$ cat src/rtl/ta_ldd_seq.sv
// Laser-driver gate sequencer: dead-time / pulse / dead-time on a latched channel mask.
// Build option: define LDD_DEAD_TIME_EN to enable the DEAD_ON/DEAD_OFF guard states.
module ta_ldd_seq #(
  parameter int CH_N   = 3,
  parameter int CNT_W  = 32,
  parameter int DEAD_W = 8
) (
  input  logic              clk200,
  input  logic              rst,
  input  logic              cap_mode,
  input  logic [CH_N-1:0]   cap_wdis,
  input  logic [CNT_W-1:0]  cap_plus,
  input  logic              cap_trig,
  output logic              capr_rdy,
  input  logic [CH_N-1:0]   com_wdis,
  input  logic [CNT_W-1:0]  com_plus,
  input  logic              com_open,
  input  logic              com_close,
  input  logic [DEAD_W-1:0] dead_cyc,
  output logic              busy,
  output logic [CH_N-1:0]   wdis_out,
  output logic [CH_N-1:0]   LDD0_WP,
  output logic [CH_N-1:0]   LDD0_WN
);

  localparam logic [1:0] IDLE     = 2'd0;
  localparam logic [1:0] DEAD_ON  = 2'd1;
  localparam logic [1:0] PULSE    = 2'd2;
  localparam logic [1:0] DEAD_OFF = 2'd3;

  logic [1:0]        state;
  logic [CH_N-1:0]   mask_r;
  logic [CNT_W-1:0]  len_r;
  logic [CNT_W-1:0]  cnt;
  logic [DEAD_W-1:0] dead_r;
  logic              mode_r;

  logic              cap_start;
  logic              com_start;
  logic              abort;
  logic              dead_done;
  logic              pulse_done;
  logic [DEAD_W-1:0] dead_sel;

  function automatic logic [CNT_W-1:0] sat_inc(input logic [CNT_W-1:0] v);
    return (&v) ? v : v + CNT_W'(1);
  endfunction

`ifdef LDD_DEAD_TIME_EN
  assign dead_sel = dead_cyc;
`else
  // A zero dead length makes both guard states unreachable.
  logic unused_dead;
  assign dead_sel    = '0;
  assign unused_dead = ^dead_cyc;
`endif

  assign cap_start  = cap_mode & cap_trig & (cap_plus != '0) & (cap_wdis != '0);
  assign com_start  = ~cap_mode & com_open & ~com_close & (com_wdis != '0);
  // Close only belongs to a command-mode run; a mode flip aborts either kind.
  assign abort      = (cap_mode != mode_r) | (~mode_r & com_close);
  assign dead_done  = (cnt == CNT_W'(dead_r));
  assign pulse_done = (len_r != '0) & (cnt == len_r);

  always_ff @(posedge clk200 or posedge rst) begin
    if (rst) begin
      state  <= IDLE;
      mask_r <= '0;
      len_r  <= '0;
      cnt    <= '0;
      dead_r <= '0;
      mode_r <= 1'b0;
    end else begin
      case (state)
        IDLE: begin
          if (cap_start | com_start) begin
            mask_r <= cap_mode ? cap_wdis : com_wdis;
            len_r  <= cap_mode ? cap_plus : com_plus;
            dead_r <= dead_sel;
            mode_r <= cap_mode;
            cnt    <= CNT_W'(1);
            state  <= (dead_sel != '0) ? DEAD_ON : PULSE;
          end
        end
        DEAD_ON: begin
          if (abort) begin
            cnt   <= CNT_W'(1);
            state <= DEAD_OFF;
          end else if (dead_done) begin
            cnt   <= CNT_W'(1);
            state <= PULSE;
          end else begin
            cnt <= sat_inc(cnt);
          end
        end
        PULSE: begin
          if (abort | pulse_done) begin
            if (dead_r != '0) begin
              cnt   <= CNT_W'(1);
              state <= DEAD_OFF;
            end else begin
              cnt    <= '0;
              mask_r <= '0;
              state  <= IDLE;
            end
          end else begin
            // Unlimited command pulses park the counter at all-ones.
            cnt <= sat_inc(cnt);
          end
        end
        DEAD_OFF: begin
          if (dead_done) begin
            cnt    <= '0;
            mask_r <= '0;
            state  <= IDLE;
          end else begin
            cnt <= sat_inc(cnt);
          end
        end
        default: state <= IDLE;
      endcase
    end
  end

  assign busy     = (state != IDLE);
  assign capr_rdy = (state == IDLE);
  assign wdis_out = mask_r;
  assign LDD0_WP  = (state == PULSE) ? mask_r : '0;
  assign LDD0_WN  = (state != IDLE) ? ~mask_r : '1;

endmodule

$ cat config.mk
export PLATFORM = asap7
export DESIGN_NAME = ta_ldd_seq
export DESIGN_NICKNAME = d
export VERILOG_FILES = /design/src/rtl/ta_ldd_seq.sv
export SDC_FILE = /design/constraint.sdc
export NUM_CORES = 1
export LEC_CHECK = 0
export BUFFER_PORTS_ARGS = -buffer_cell BUFx2_ASAP7_75t_R
export CORE_AREA = 2.5 2.5 18.9 19.1
export CORNER = BC
export CTS_CLUSTER_DIAMETER = 20
export DETAILED_ROUTE_END_ITERATION = 8
export DIE_AREA = 0 0 21.4 21.6
export HOLD_SLACK_MARGIN = 8.0
export SYNTH_ARGS = -nofsm -noshare
export SYNTH_HDL_FRONTEND = slang
export SYNTH_SLANG_ARGS = --single-unit
$ cat constraint.sdc
# times in ps, capacitances in fF
create_clock -name clk200 -period 530 [get_ports clk200]
set_input_delay 53 -clock clk200 [delete_from_list [all_inputs] [get_ports clk200]]
set_output_delay 53 -clock clk200 [all_outputs]
set_load 1 [all_outputs]
# Word-level counts from Yosys, hierarchy flattened
# Index checks and enable logic that the tools add are counted.
# Widths: inputs -> output; s select.
[op_classes]
n_bitwise = 15
n_reduce_logical = 12
eq_ne = 9
addsub = 1
muxes = 21
[ops]
columns = ["op", "n"]
rows = [
  ["$mux 32", 7],
  ["$pmux 32 s4", 1],
  ["$reduce_bool 32->1", 2],
  ["$add 32x1->32 const B", 1],
  ["$eq 32x32->1", 1],
  ["$logic_not 32->1", 1],
  ["$reduce_and 32->1", 1],
  ["$mux 3", 6],
  ["$mux 2", 5],
  ["$pmux 3 s3", 1],
  ["$reduce_bool 3->1", 3],
  ["$and 1x1->1", 8],
  ["$pmux 2 s4", 1],
  ["$reduce_and 4->1", 2],
  ["$eq 2x2->1 const B", 2],
  ["$ne 2x2->1 const B", 2],
  ["$ne 3x3->1 const B", 1],
  ["$not 1->1", 3],
  ["$not 3->3", 1],
  ["$or 1x1->1", 3],
  ["$eq 2x1->1 const B", 1],
  ["$logic_not 2->1", 1],
  ["$ne 2x1->1 const B", 1],
  ["$reduce_and 2->1", 1],
  ["2 further kinds", 2],
]
[totals]
wordCells = 63
input_bits = 84
regBits = 70
out_inout_bits = 11

# Depth between registers and ports, before layout
# Gate-level depths: netlist of the first run.
[depth]
depth_word = 7
depth_mapped = 9
ltp_nobuf = 7

# Worst setup path after synthesis of the first run
# OpenSTA, ideal clock, no wires.
[synth_timing]
kind = "input port to flip-flop"
start = "in cap_plus[16]"
end = "reg len_r[22]"
cell_stages = 8
setup_time_ps = 15.1
t_arrival_ps = 248.0
n_path_buf = 1
path_slack_ps = 266.9
required_ps = 514.9
path_cell_list = "OR4x1 -> OR5x1 -> OR4x1 -> AO221x1 -> AND2x4 -> BUFx2 -> OA211x2 -> AOI21x1"
[synth_via]
elab_chain_len = 5
[synth_lines]
columns = ["element", "line_no", "source"]
rows = [
  ["start: declaration", "12", "input logic [CNT_W-1:0] cap_plus,"],
  ["$reduce_bool 32->1", "58", "assign cap_start = cap_mode & cap_trig & (cap_plus != '0) & (cap_wdis != '0);"],
  ["$and 1x1->1 (2 in a row)", "58", ""],
  ["$or 1x1->1", "76", "if (cap_start | com_start) begin"],
  ["$reduce_and 2->1 (no source line)", "--", ""],
  ["end signal: assignment", "78", "len_r <= cap_mode ? cap_plus : com_plus;"],
  ["end: declaration", "33", "logic [CNT_W-1:0] len_r;"],
]
# No other way between the ends.
# A chain may end at the register's enable or synchronous reset.

# Final worst setup path of the first run
[layout_timing]
start = "reg state[1]"
end = "reg cnt[24]"
[layout_via]
elab_chain_len = 2
word_cells_on_any_way = 6
cone_classes = "4 x eq/ne; 1 x mux; 1 x reduce/logical"
[layout_lines]
columns = ["element", "line_no", "source"]
rows = [
  ["start: declaration", "31", "logic [1:0] state;"],
  ["start signal: assignment", "82", "state <= (dead_sel != '0) ? DEAD_ON : PULSE;"],
  ["$eq 2x2->1 (tied with other cells)", "74", "case (state)"],
  ["$pmux 32 s4 or $ne 2x1->1 (tied branches)", "--", ""],
  ["end signal: assignment", "93", "cnt <= sat_inc(cnt);"],
  ["end signal: assignment", "108", "cnt <= sat_inc(cnt);"],
  ["end signal: assignment", "117", "cnt <= sat_inc(cnt);"],
  ["end: declaration", "34", "logic [CNT_W-1:0] cnt;"],
]
# Several ways; a longest one is shown, not always the timed one.

==> impl_metrics.json, run 1 <==
{
  "clock_latency_ps": 48,
  "wl_m3_um": 767,
  "cpMaxStageDelayCell": "OR3x2",
  "synthToLayoutAreaGrowth_pct": 17.00,
  "p_leak_nw": 44.10,
  "avgSynthCellArea_sq_um": 0.1407,
  "ys.flop_type": "DFFASRHQNx1",
  "path_clk_slew_ps": 20,
  "initial_core_util": 0.2702,
  "fin_nets": 730,
  "ant_nets": 0,
  "dp_hpwl_mm": 1.300,
  "p_per_area_mw_per_mm2": 10600,
  "syn_area_sq_um": 71.62,
  "critPathArrivalTime_ps": 369,
  "rsz0062_at_grt": "no",
  "synthArstFlopShare": 1.000,
  "grt_start_max_net_pins": 71,
  "ios": 95,
  "drc": 0,
  "finalCritPeriodShare": 0.6147,
  "final_layout_size_suffix_gt1_frac": 0.3687,
  "yosysSeqAreaShare": 0.3705,
  "clock_path_buffers": 2,
  "power_switching_mw": 0.3461,
  "required_ps": 573,
  "grt_pass1_vias": 4474,
  "ys_types": 36,
  "seqPwrFrac": 0.371,
  "total_power_mw": 0.8879,
  "sw_frac_of_total": 0.3898,
  "status": "complete, no violations",
  "yosysTopAreaCellShare": 0.3705,
  "syn_inst": 509,
  "cts_made_buffers": 9,
  "rows": 60,
  "critical_path_class": "reg2reg",
  "crit_path_start_kind": "flip-flop",
  "routed-wl-m4_um": 163,
  "pwr-share-comb": 0.442,
  "htree_levels": 3,
  "postCtsHoldBufs": 0,
  "vias_per_cell": 6.533,
  "finalHoldViolCount": 0,
  "vias": 5037,
  "tightest_slew_ps": 226.9,
  "stdcell_area_sq_um": 83.79,
  "slowest_delay_ps": 85,
  "cts_root_buf": "BUFx4",
  "cts_sinks": 70,
  "n_antenna_cell": 0,
  "cts_tree": "done",
  "finalSetupViolCount": 0,
  "cts_resized": 0,
  "drt_wl_total_mm": 1.602,
  "cap_violations": 0,
  "period_needed_ps": 325.8,
  "netlist.top_cell.by_area": "DFFASRHQNx1",
  "p_int_mw": 0.5418,
  "final.setup_skew_ps": 3.631,
  "ys_ff_latch": 70,
  "synth.area.top_cells": "DFFASRHQNx1, XOR2x2, AOI21x1",
  "cts_setup_buffers": 0,
  "crit_path_cell_trace": "AND2x2, INVx1, AOI221x1, OR3x2, AND2x4",
  "yosysMostFrequentCell": "DFFASRHQNx1",
  "cp_max_fo": 30,
  "gr-total-overflow": 0,
  "gp_congestion": 0.5445,
  "track_usage": 0.04087,
  "ys_warn_count": 1,
  "crit_path_end_kind": "flip-flop",
  "final.setup.tns_ps": 0,
  "fp.dieH_um": 21.60,
  "power_frac_clock": 0.188,
  "grt_pass1_wl_mm": 2.420,
  "relSlewSlack": 0.2908,
  "synth_common_cells": "DFFASRHQNx1, INVx1, NAND2x1, AOI21x1, XOR2x2",
  "die_x_um": 21.40,
  "nFillCells": 1246,
  "wl_m2_um": 597,
  "drtIter0Drc": 50,
  "port_buffers": 86,
  "max_freq_mhz": 3069,
  "core_sq_um": 265.1,
  "post_drt_wl_per_cell_um": 2.078,
  "drv_slew": 0,
  "die_area_sq_um": 462.2,
  "ir_worst_vdd_mv": 2.967,
  "drtPass1Iterations": 4,
  "hold_class": "in2reg",
  "dpl_cell_area_sq_um": 81.74
}
-- layout by cell type (no fill, tap or decap), types with 2 or more instances in the layout --
cell         synthesis  routed
AND5x1               8       8
INVx2                0       2
BUFx4                0       9
OAI21x1              5       5
NOR2x1              12      12
BUFx2               17      86
XNOR2x1              3       3
AO21x1              12      12
AND3x1              17      17
TIEHIx1              1      70
OR4x1               24      24
BUFx3                8       3
INVx4                0       3
AND2x4              20      20
INVx1               61      59
XOR2x2              37      37
OA21x2              10      10
NOR3x1               2       2
AND2x2               8       8
OA211x2             32      32
NAND2x1             43      43
OR5x1                8       8
XNOR2x2             10      10
AND4x1              21      21
OR3x1               15      15
OR2x2                3       3
AND3x2               7       7
DFFASRHQNx1         70      70
OR3x2                2       2
AOI21x1             37      37
BUFx12               0       3
AOI211x1             2       2
-- state kept, by name (all words and copies together), names as in the netlist --
signal and flops:
cnt 32, wdis_out 3, state 2, len_r 32
mode_r 1
-- critical path, delay by kind of cell (launching register included) --
kind,cells,cell delay [ps]
and+or+nand+nor,3,154
DFF,1,73
AOI/OAI and AO/OA,1,58
buffers and inverters,1,21
-- power groups by stage --
stage | clock, mW | combinational (mW) | sequential (mW)
after floorplan | 0 | 0.371 | 0.315
after global routing | 0.175 | 0.411 | 0.335
after global placement | 0 | 0.394 | 0.335
after detailed placement | 0 | 0.396 | 0.336
after CTS | 0.168 | 0.397 | 0.331
final | 0.166 | 0.392 | 0.329
-- cell families (layout without fill, tap and decap cells) --
group,after synthesis,count (layout),share of synthesized area
AOI/OAI and AO/OA,102,102,0.1635
DFF,70,70,0.3705
buffers and inverters,93,166,0.07858
xor gates and xnor gates,51,51,0.1150
other,1,70,0.0006107
and+or+nand+nor,192,192,0.2718
-- path summary, 6_finish.rpt --
check / start / to / slack (ps) / cells after the start
max: state[1]$_DFFE_PP0P_ / cnt[24]$_DFFE_PP0P_ / 204 / 5
min: com_plus[30] / len_r[30]$_DFFE_PP0P_ / 29 / 4
max reg2reg: state[1]$_DFFE_PP0P_ / cnt[24]$_DFFE_PP0P_ / 204 / 5
min reg2reg: wdis_out[1]$_DFFE_PP0P_ / wdis_out[1]$_DFFE_PP0P_ / 42 / 1
max in group asynchronous: rst / len_r[5]$_DFFE_PP0P_ / 431 / 2
min in group asynchronous: rst / cnt[28]$_DFFE_PP0P_ / 56 / 2
-- per-layer routing --
| metal | share of wire | global-route usage |
|---|---|---|
| M2 | 0.37 | 0.08177 |
| M3 | 0.48 | 0.08145 |
| M4 | 0.10 | 0.02353 |
| M5 | 0.046 | 0.01299 |
| M6 | 0 | 0 |
| M7 | 0 | 0 |
-- final cells by class --
type,count,area (sq um),area share
multi-input cells,345,39.41,0.4703
flip-flops and latches,70,26.54,0.3167
repair buffers,89,6.532,0.07795
well taps,120,3.499,0.04176
tie cells,70,3.062,0.03654
inverters,61,2.697,0.03219
clock buffers,13,1.793,0.02140
clock inverters,3,0.2624,0.003132
-- stage by stage --
stage | std cells | hold slack, ps | util | setup WS [ps]
2_1_floorplan | 578 | 39.12 | - | 266.9
3_3_place_gp | 755 | 40.95 | 0.3084 | 181.2
4_1_cts | 771 | 27.84 | 0.3161 | 203.8
3_5_place_dp | 755 | 41.35 | 0.3084 | 181.5
5_1_grt | 771 | 26.18 | 0.3161 | 190.7
6_report | 771 | 28.55 | 0.3161 | 204.2
Power figures use the tool's default switching activity.
==> run 2: changes to the inputs <==
- clock period: 530 -> 270 ps (I/O delays scaled with it)
==> run 2 against run 1 <==
Wire length grew 7.5%; via count grew 11%; die area is the same; hold slack lost 17 ps; clock skew grew 0.57 ps; highest routed layer unchanged; setup slack lost 200 ps; sequential power grew 88%; clock power grew 68%; first-iteration DRC count grew 76%.
==> impl_metrics.json, run 2 (synthesized netlist as in run 1, its figures left out) <==
{
  "path_depth": 9,
  "ir_worst_vdd_mv": 5.233,
  "cap_violations": 0,
  "htree_levels": 3,
  "grt_start_max_net_pins": 71,
  "grt_busiest_layer": "M3",
  "mostFrequentLayoutCells": "BUFx2, DFFASRHQNx1, TIEHIx1",
  "grt_pass1_vias": 5119,
  "critical_path_class": "reg2reg",
  "gr-total-overflow": 0,
  "cp_top_family": "simple AND/OR/NAND/NOR gates",
  "period_needed_ps": 268.2,
  "dp_hpwl_mm": 1.394,
  "critPathLaunch": "cnt[2]$_DFFE_PP0P_",
  "core_sq_um": 265.1,
  "final_common_cell": "BUFx2",
  "dpl_cell_area_sq_um": 86.75,
  "finalSetupViolCount": 0,
  "nFillCells": 1285,
  "final.setup.tns_ps": 0,
  "gp_congestion": 0.5513,
  "grt_pass1_wl_mm": 2.700,
  "drc": 0,
  "final.setup_skew_ps": 4.201,
  "synthToLayoutAreaGrowth_pct": 29.99,
  "pre_cts_slack_ps": -4.086,
  "gr-usage-m3": 0.09418,
  "die_x_um": 21.40,
  "vias_per_cell": 6.301,
  "drt_wl_total_mm": 1.722,
  "rr_startpoint": "cnt[2]$_DFFE_PP0P_",
  "place_inst": 807,
  "ant_nets": 0,
  "clock_path_buffers": 2,
  "crit_path_start_kind": "flip-flop",
  "cts_made_buffers": 9,
  "critPathArrivalTime_ps": 313,
  "tightest_slew_ps": 192.3,
  "vias": 5570,
  "m4_usage": 0.02101,
  "finalHoldViolCount": 0,
  "max_freq_mhz": 3728,
  "routed-wl-m4_um": 165,
  "cts_root_buf": "BUFx4",
  "fp.dieH_um": 21.60,
  "rsz0062_at_grt": "no",
  "relSlewSlack": 0.3992,
  "wl_m3_um": 862,
  "port_buffers": 86,
  "cts_resized": 0,
  "rows": 60,
  "post_drt_wl_per_cell_um": 1.948,
  "total_power_mw": 1.856,
  "fin_ws_ps": 1.794,
  "final_util": 0.3512,
  "m2_usage": 0.09118,
  "cts_tree": "done",
  "status": "complete, no violations",
  "finalCritPeriodShare": 0.9934,
  "required_ps": 315,
  "fin_nets": 843,
  "slowest_delay_ps": 48,
  "clock_latency_ps": 49,
  "track_usage": 0.04506,
  "crit_path_end_kind": "flip-flop",
  "p_leak_nw": 53.74,
  "drtIter0Drc": 88,
  "p_per_area_mw_per_mm2": 19940,
  "r2r_setup_slack_ps": 2,
  "setup.worst_path.end": "cnt[27]$_DFFE_PP0P_",
  "n_antenna_cell": 0,
  "drv_slew": 0,
  "wl_m2_um": 629,
  "final_layout_size_suffix_gt1_frac": 0.4620,
  "r2r_cells": 9,
  "crit_path_cell_trace": "BUFx6f, XOR2x2, OR4x1, OR5x1, OA21x2, AO221x2, OR3x2, BUFx6f, OA21x2",
  "path_clk_slew_ps": 20,
  "fin_cells": 884,
  "ios": 95,
  "stdcell_area_sq_um": 93.09,
  "hold_slack_ps": 11.58,
  "drtPass1Iterations": 4,
  "initial_core_util": 0.2702,
  "path_buf_inv": 2,
  "die_area_sq_um": 462.2,
  "r2r-end": "cnt[27]$_DFFE_PP0P_",
  "cpMaxStageDelayCell": "DFFASRHQNx1",
  "cts_sinks": 70,
  "hold_class": "in2reg",
  "cp_max_fo": 17
}
[run 2: changes by cell type in the layout (fill, tap and decap cells not counted), moves of 2 or more]
cell	change
BUFx12	-2
BUFx2	+60
BUFx3	+45
BUFx6f	+8
INVx3	+3
INVx4	-2
[run 2: per-layer routing]
layer  up-vias  part of all wire
M6           0                 0
M1        2187                 -
M7           -                 0
M4          52             0.096
M3         248              0.50
M5           0             0.037
M2        3083              0.37
[run 2: timing repair]
item / in CTS / in global routing
setup endpoints to repair: 0 / 11
hold buffers: 60 / 0
endpoints found under the hold margin: 32 / 0
setup buffers: 0 / 1
[run 2: final cells by class]
| type | instances | area (sq um) | area share |
|---|---|---|---|
| inverters | 61 | 2.697 | 0.02897 |
| clock buffers | 10 | 1.152 | 0.01237 |
| multi-input cells | 345 | 39.41 | 0.4233 |
| flip-flops and latches | 70 | 26.54 | 0.2850 |
| repair buffers | 202 | 16.01 | 0.1720 |
| well taps | 120 | 3.499 | 0.03759 |
| clock inverters | 6 | 0.7290 | 0.007831 |
| tie cells | 70 | 3.062 | 0.03289 |
[run 2: power by group]
group          internal (mW)  switching, mW  total [mW]  leakage, nW
Combinational          0.520          0.437       0.957         44.6
Sequential             0.489          0.131       0.620         7.79
Clock                  0.119          0.160       0.279         1.30
Total                   1.13          0.727        1.86         53.7
[run 2: how the worst min path moves through the flow]
stage | to | depth (start not counted) | slack (ps) | startpoint
5_1_grt | wdis_out[1]$_DFFE_PP0P_ | 5 | 11 | com_wdis[1]
6_report | wdis_out[1]$_DFFE_PP0P_ | 5 | 12 | com_wdis[1]
4_1_cts | wdis_out[1]$_DFFE_PP0P_ | 5 | 12 | com_wdis[1]
3_5_place_dp | wdis_out[1]$_DFFE_PP0P_ | 1 | 41 | wdis_out[1]$_DFFE_PP0P_
2_1_floorplan | wdis_out[0]$_DFFE_PP0P_ | 1 | 39 | wdis_out[0]$_DFFE_PP0P_
3_3_place_gp | wdis_out[0]$_DFFE_PP0P_ | 1 | 41 | wdis_out[0]$_DFFE_PP0P_
[run 2: worst reg2reg max path, stage by stage (launching register included)]
cell and delay [ps]:
DFFASRHQNx1 48, BUFx6f 19, XOR2x2 21, OR4x1 26, OR5x1 35, OA21x2 18, AO221x2 26, OR3x2 28
BUFx6f 18, OA21x2 26
==> run 3: changes to the inputs <==
- RECOVER_POWER: default -> 50
==> run 3 against run 2 <==
Hold slack unchanged; via count about the same; final cell count unchanged.
==> impl_metrics.json, run 3 (synthesized netlist as in run 1, its figures left out) <==
{
  "grt_pass1_wl_mm": 2.700,
  "final.setup.tns_ps": 0,
  "final_layout_size_suffix_gt1_frac": 0.4620,
  "grt_start_max_net_pins": 71,
  "rsz0062_at_grt": "no",
  "htree_levels": 3,
  "critPathArrivalTime_ps": 313,
  "initial_core_util": 0.2702,
  "dp_hpwl_mm": 1.394,
  "die_area_sq_um": 462.2,
  "ios": 95,
  "vias_per_cell": 6.299,
  "path_clk_slew_ps": 20,
  "hold_class": "in2reg",
  "relSlewSlack": 0.2860,
  "clock_latency_ps": 49,
  "p_per_area_mw_per_mm2": 19940,
  "nFillCells": 1283,
  "highest_layer": "M5",
  "ant_nets": 0,
  "p_leak_nw": 53.71,
  "max_freq_mhz": 3728,
  "clock_path_buffers": 2,
  "cts_sinks": 70,
  "post_drt_wl_per_cell_um": 1.947,
  "vias": 5568,
  "cap_violations": 0,
  "drv_slew": 0,
  "port_buffers": 86,
  "wl_m2_um": 629,
  "drc": 0,
  "core_sq_um": 265.1,
  "routed-wl-m4_um": 165,
  "mostFrequentLayoutCells": "BUFx2, DFFASRHQNx1, TIEHIx1",
  "die_x_um": 21.40,
  "ir_worst_vdd_mv": 5.233,
  "final_common_cell": "BUFx2",
  "finalSetupViolCount": 0,
  "gr-total-overflow": 0,
  "rows": 60,
  "critical_path_class": "reg2reg",
  "crit_path_end_kind": "flip-flop",
  "hold_slack_ps": 11.58,
  "period_needed_ps": 268.2,
  "cts_tree": "done",
  "status": "complete, no violations",
  "cp_max_fo": 17,
  "fp.dieH_um": 21.60,
  "fin_cells": 884,
  "cts_made_buffers": 9,
  "drt_wl_total_mm": 1.721,
  "gp_congestion": 0.5513,
  "n_antenna_cell": 0,
  "cts_root_buf": "BUFx4",
  "fin_nets": 843,
  "finalHoldViolCount": 0,
  "drtPass1Iterations": 4,
  "tightest_slew_ps": 228.5,
  "crit_path_start_kind": "flip-flop",
  "finalCritPeriodShare": 0.9934,
  "drtIter0Drc": 88,
  "grt_pass1_vias": 5119,
  "place_inst": 807,
  "final.setup_skew_ps": 4.201,
  "track_usage": 0.04506,
  "required_ps": 315,
  "wl_m3_um": 861,
  "synthToLayoutAreaGrowth_pct": 29.97
}
[run 3: cell count changes in the layout (fill, tap and decap cells not counted)]
cell,previous run,this run
BUFx3,48,47
BUFx2,146,147
[run 3: repair_timing]
item / in CTS / in global routing
setup endpoints to repair: 0 / 11
resized for setup: 0 / 0
hold buffers: 60 / 0
endpoints found under the hold margin: 32 / 0
setup buffers: 0 / 1
[run 3: per-stage QoR]
step	area (sq um)	worst slack (ps)	utilization	power, mW
after floorplan	74.64	7.311	-	1.348
after global placement	86.75	-4.342	0.3273	1.524
after detailed placement	86.75	-4.086	0.3273	1.528
after CTS	93.01	4.176	0.3509	1.862
after global routing	93.08	0.02501	0.3512	1.928
final	93.08	1.794	0.3512	1.856
[run 3: final cells by class]
type | instances | area (sq um) | share of cell area
Multi-Input combinational cell | 345 | 39.41 | 0.4234
Clock buffer | 10 | 1.152 | 0.01237
Tap cell | 120 | 3.499 | 0.03759
Timing Repair Buffer | 202 | 15.99 | 0.1718
Clock inverter | 6 | 0.7290 | 0.007832
Inverter | 61 | 2.697 | 0.02898
Sequential cell | 70 | 26.54 | 0.2851
Tie cell | 70 | 3.062 | 0.03289
[run 3: worst paths after layout]
kind,from,endpoint,slack [ps],cells after the start
min reg2reg,wdis_out[1]$_DFFE_PP0P_,wdis_out[1]$_DFFE_PP0P_,41,1
max reg2reg,cnt[2]$_DFFE_PP0P_,cnt[27]$_DFFE_PP0P_,2,9
max,cnt[2]$_DFFE_PP0P_,cnt[27]$_DFFE_PP0P_,2,9
max in group asynchronous,rst,mode_r$_DFFE_PP0P_,184,3
min in group asynchronous,rst,cnt[27]$_DFFE_PP0P_,39,3
min,com_wdis[1],wdis_out[1]$_DFFE_PP0P_,12,5
[run 3: where the power goes]
part           switching (mW)  internal, mW
clock network           0.160         0.119
registers               0.130         0.490
logic                   0.437         0.520
total                   0.727          1.13
[run 3: worst max-delay path: stages (launching register included)]
cell and delay, ps:
DFFASRHQNx1 48, BUFx6f 18, XOR2x2 20, OR4x1 26
OR5x1 35, OA21x2 18, AO221x2 26, OR3x2 28
BUFx6f 18, OA21x2 19
[run 3: metal layers]
layer,vias up,track usage
M3,248,0.09418
M4,52,0.02101
M1,2187,-
M6,0,0
M2,3081,0.09118
M5,0,0.01230
M7,-,0
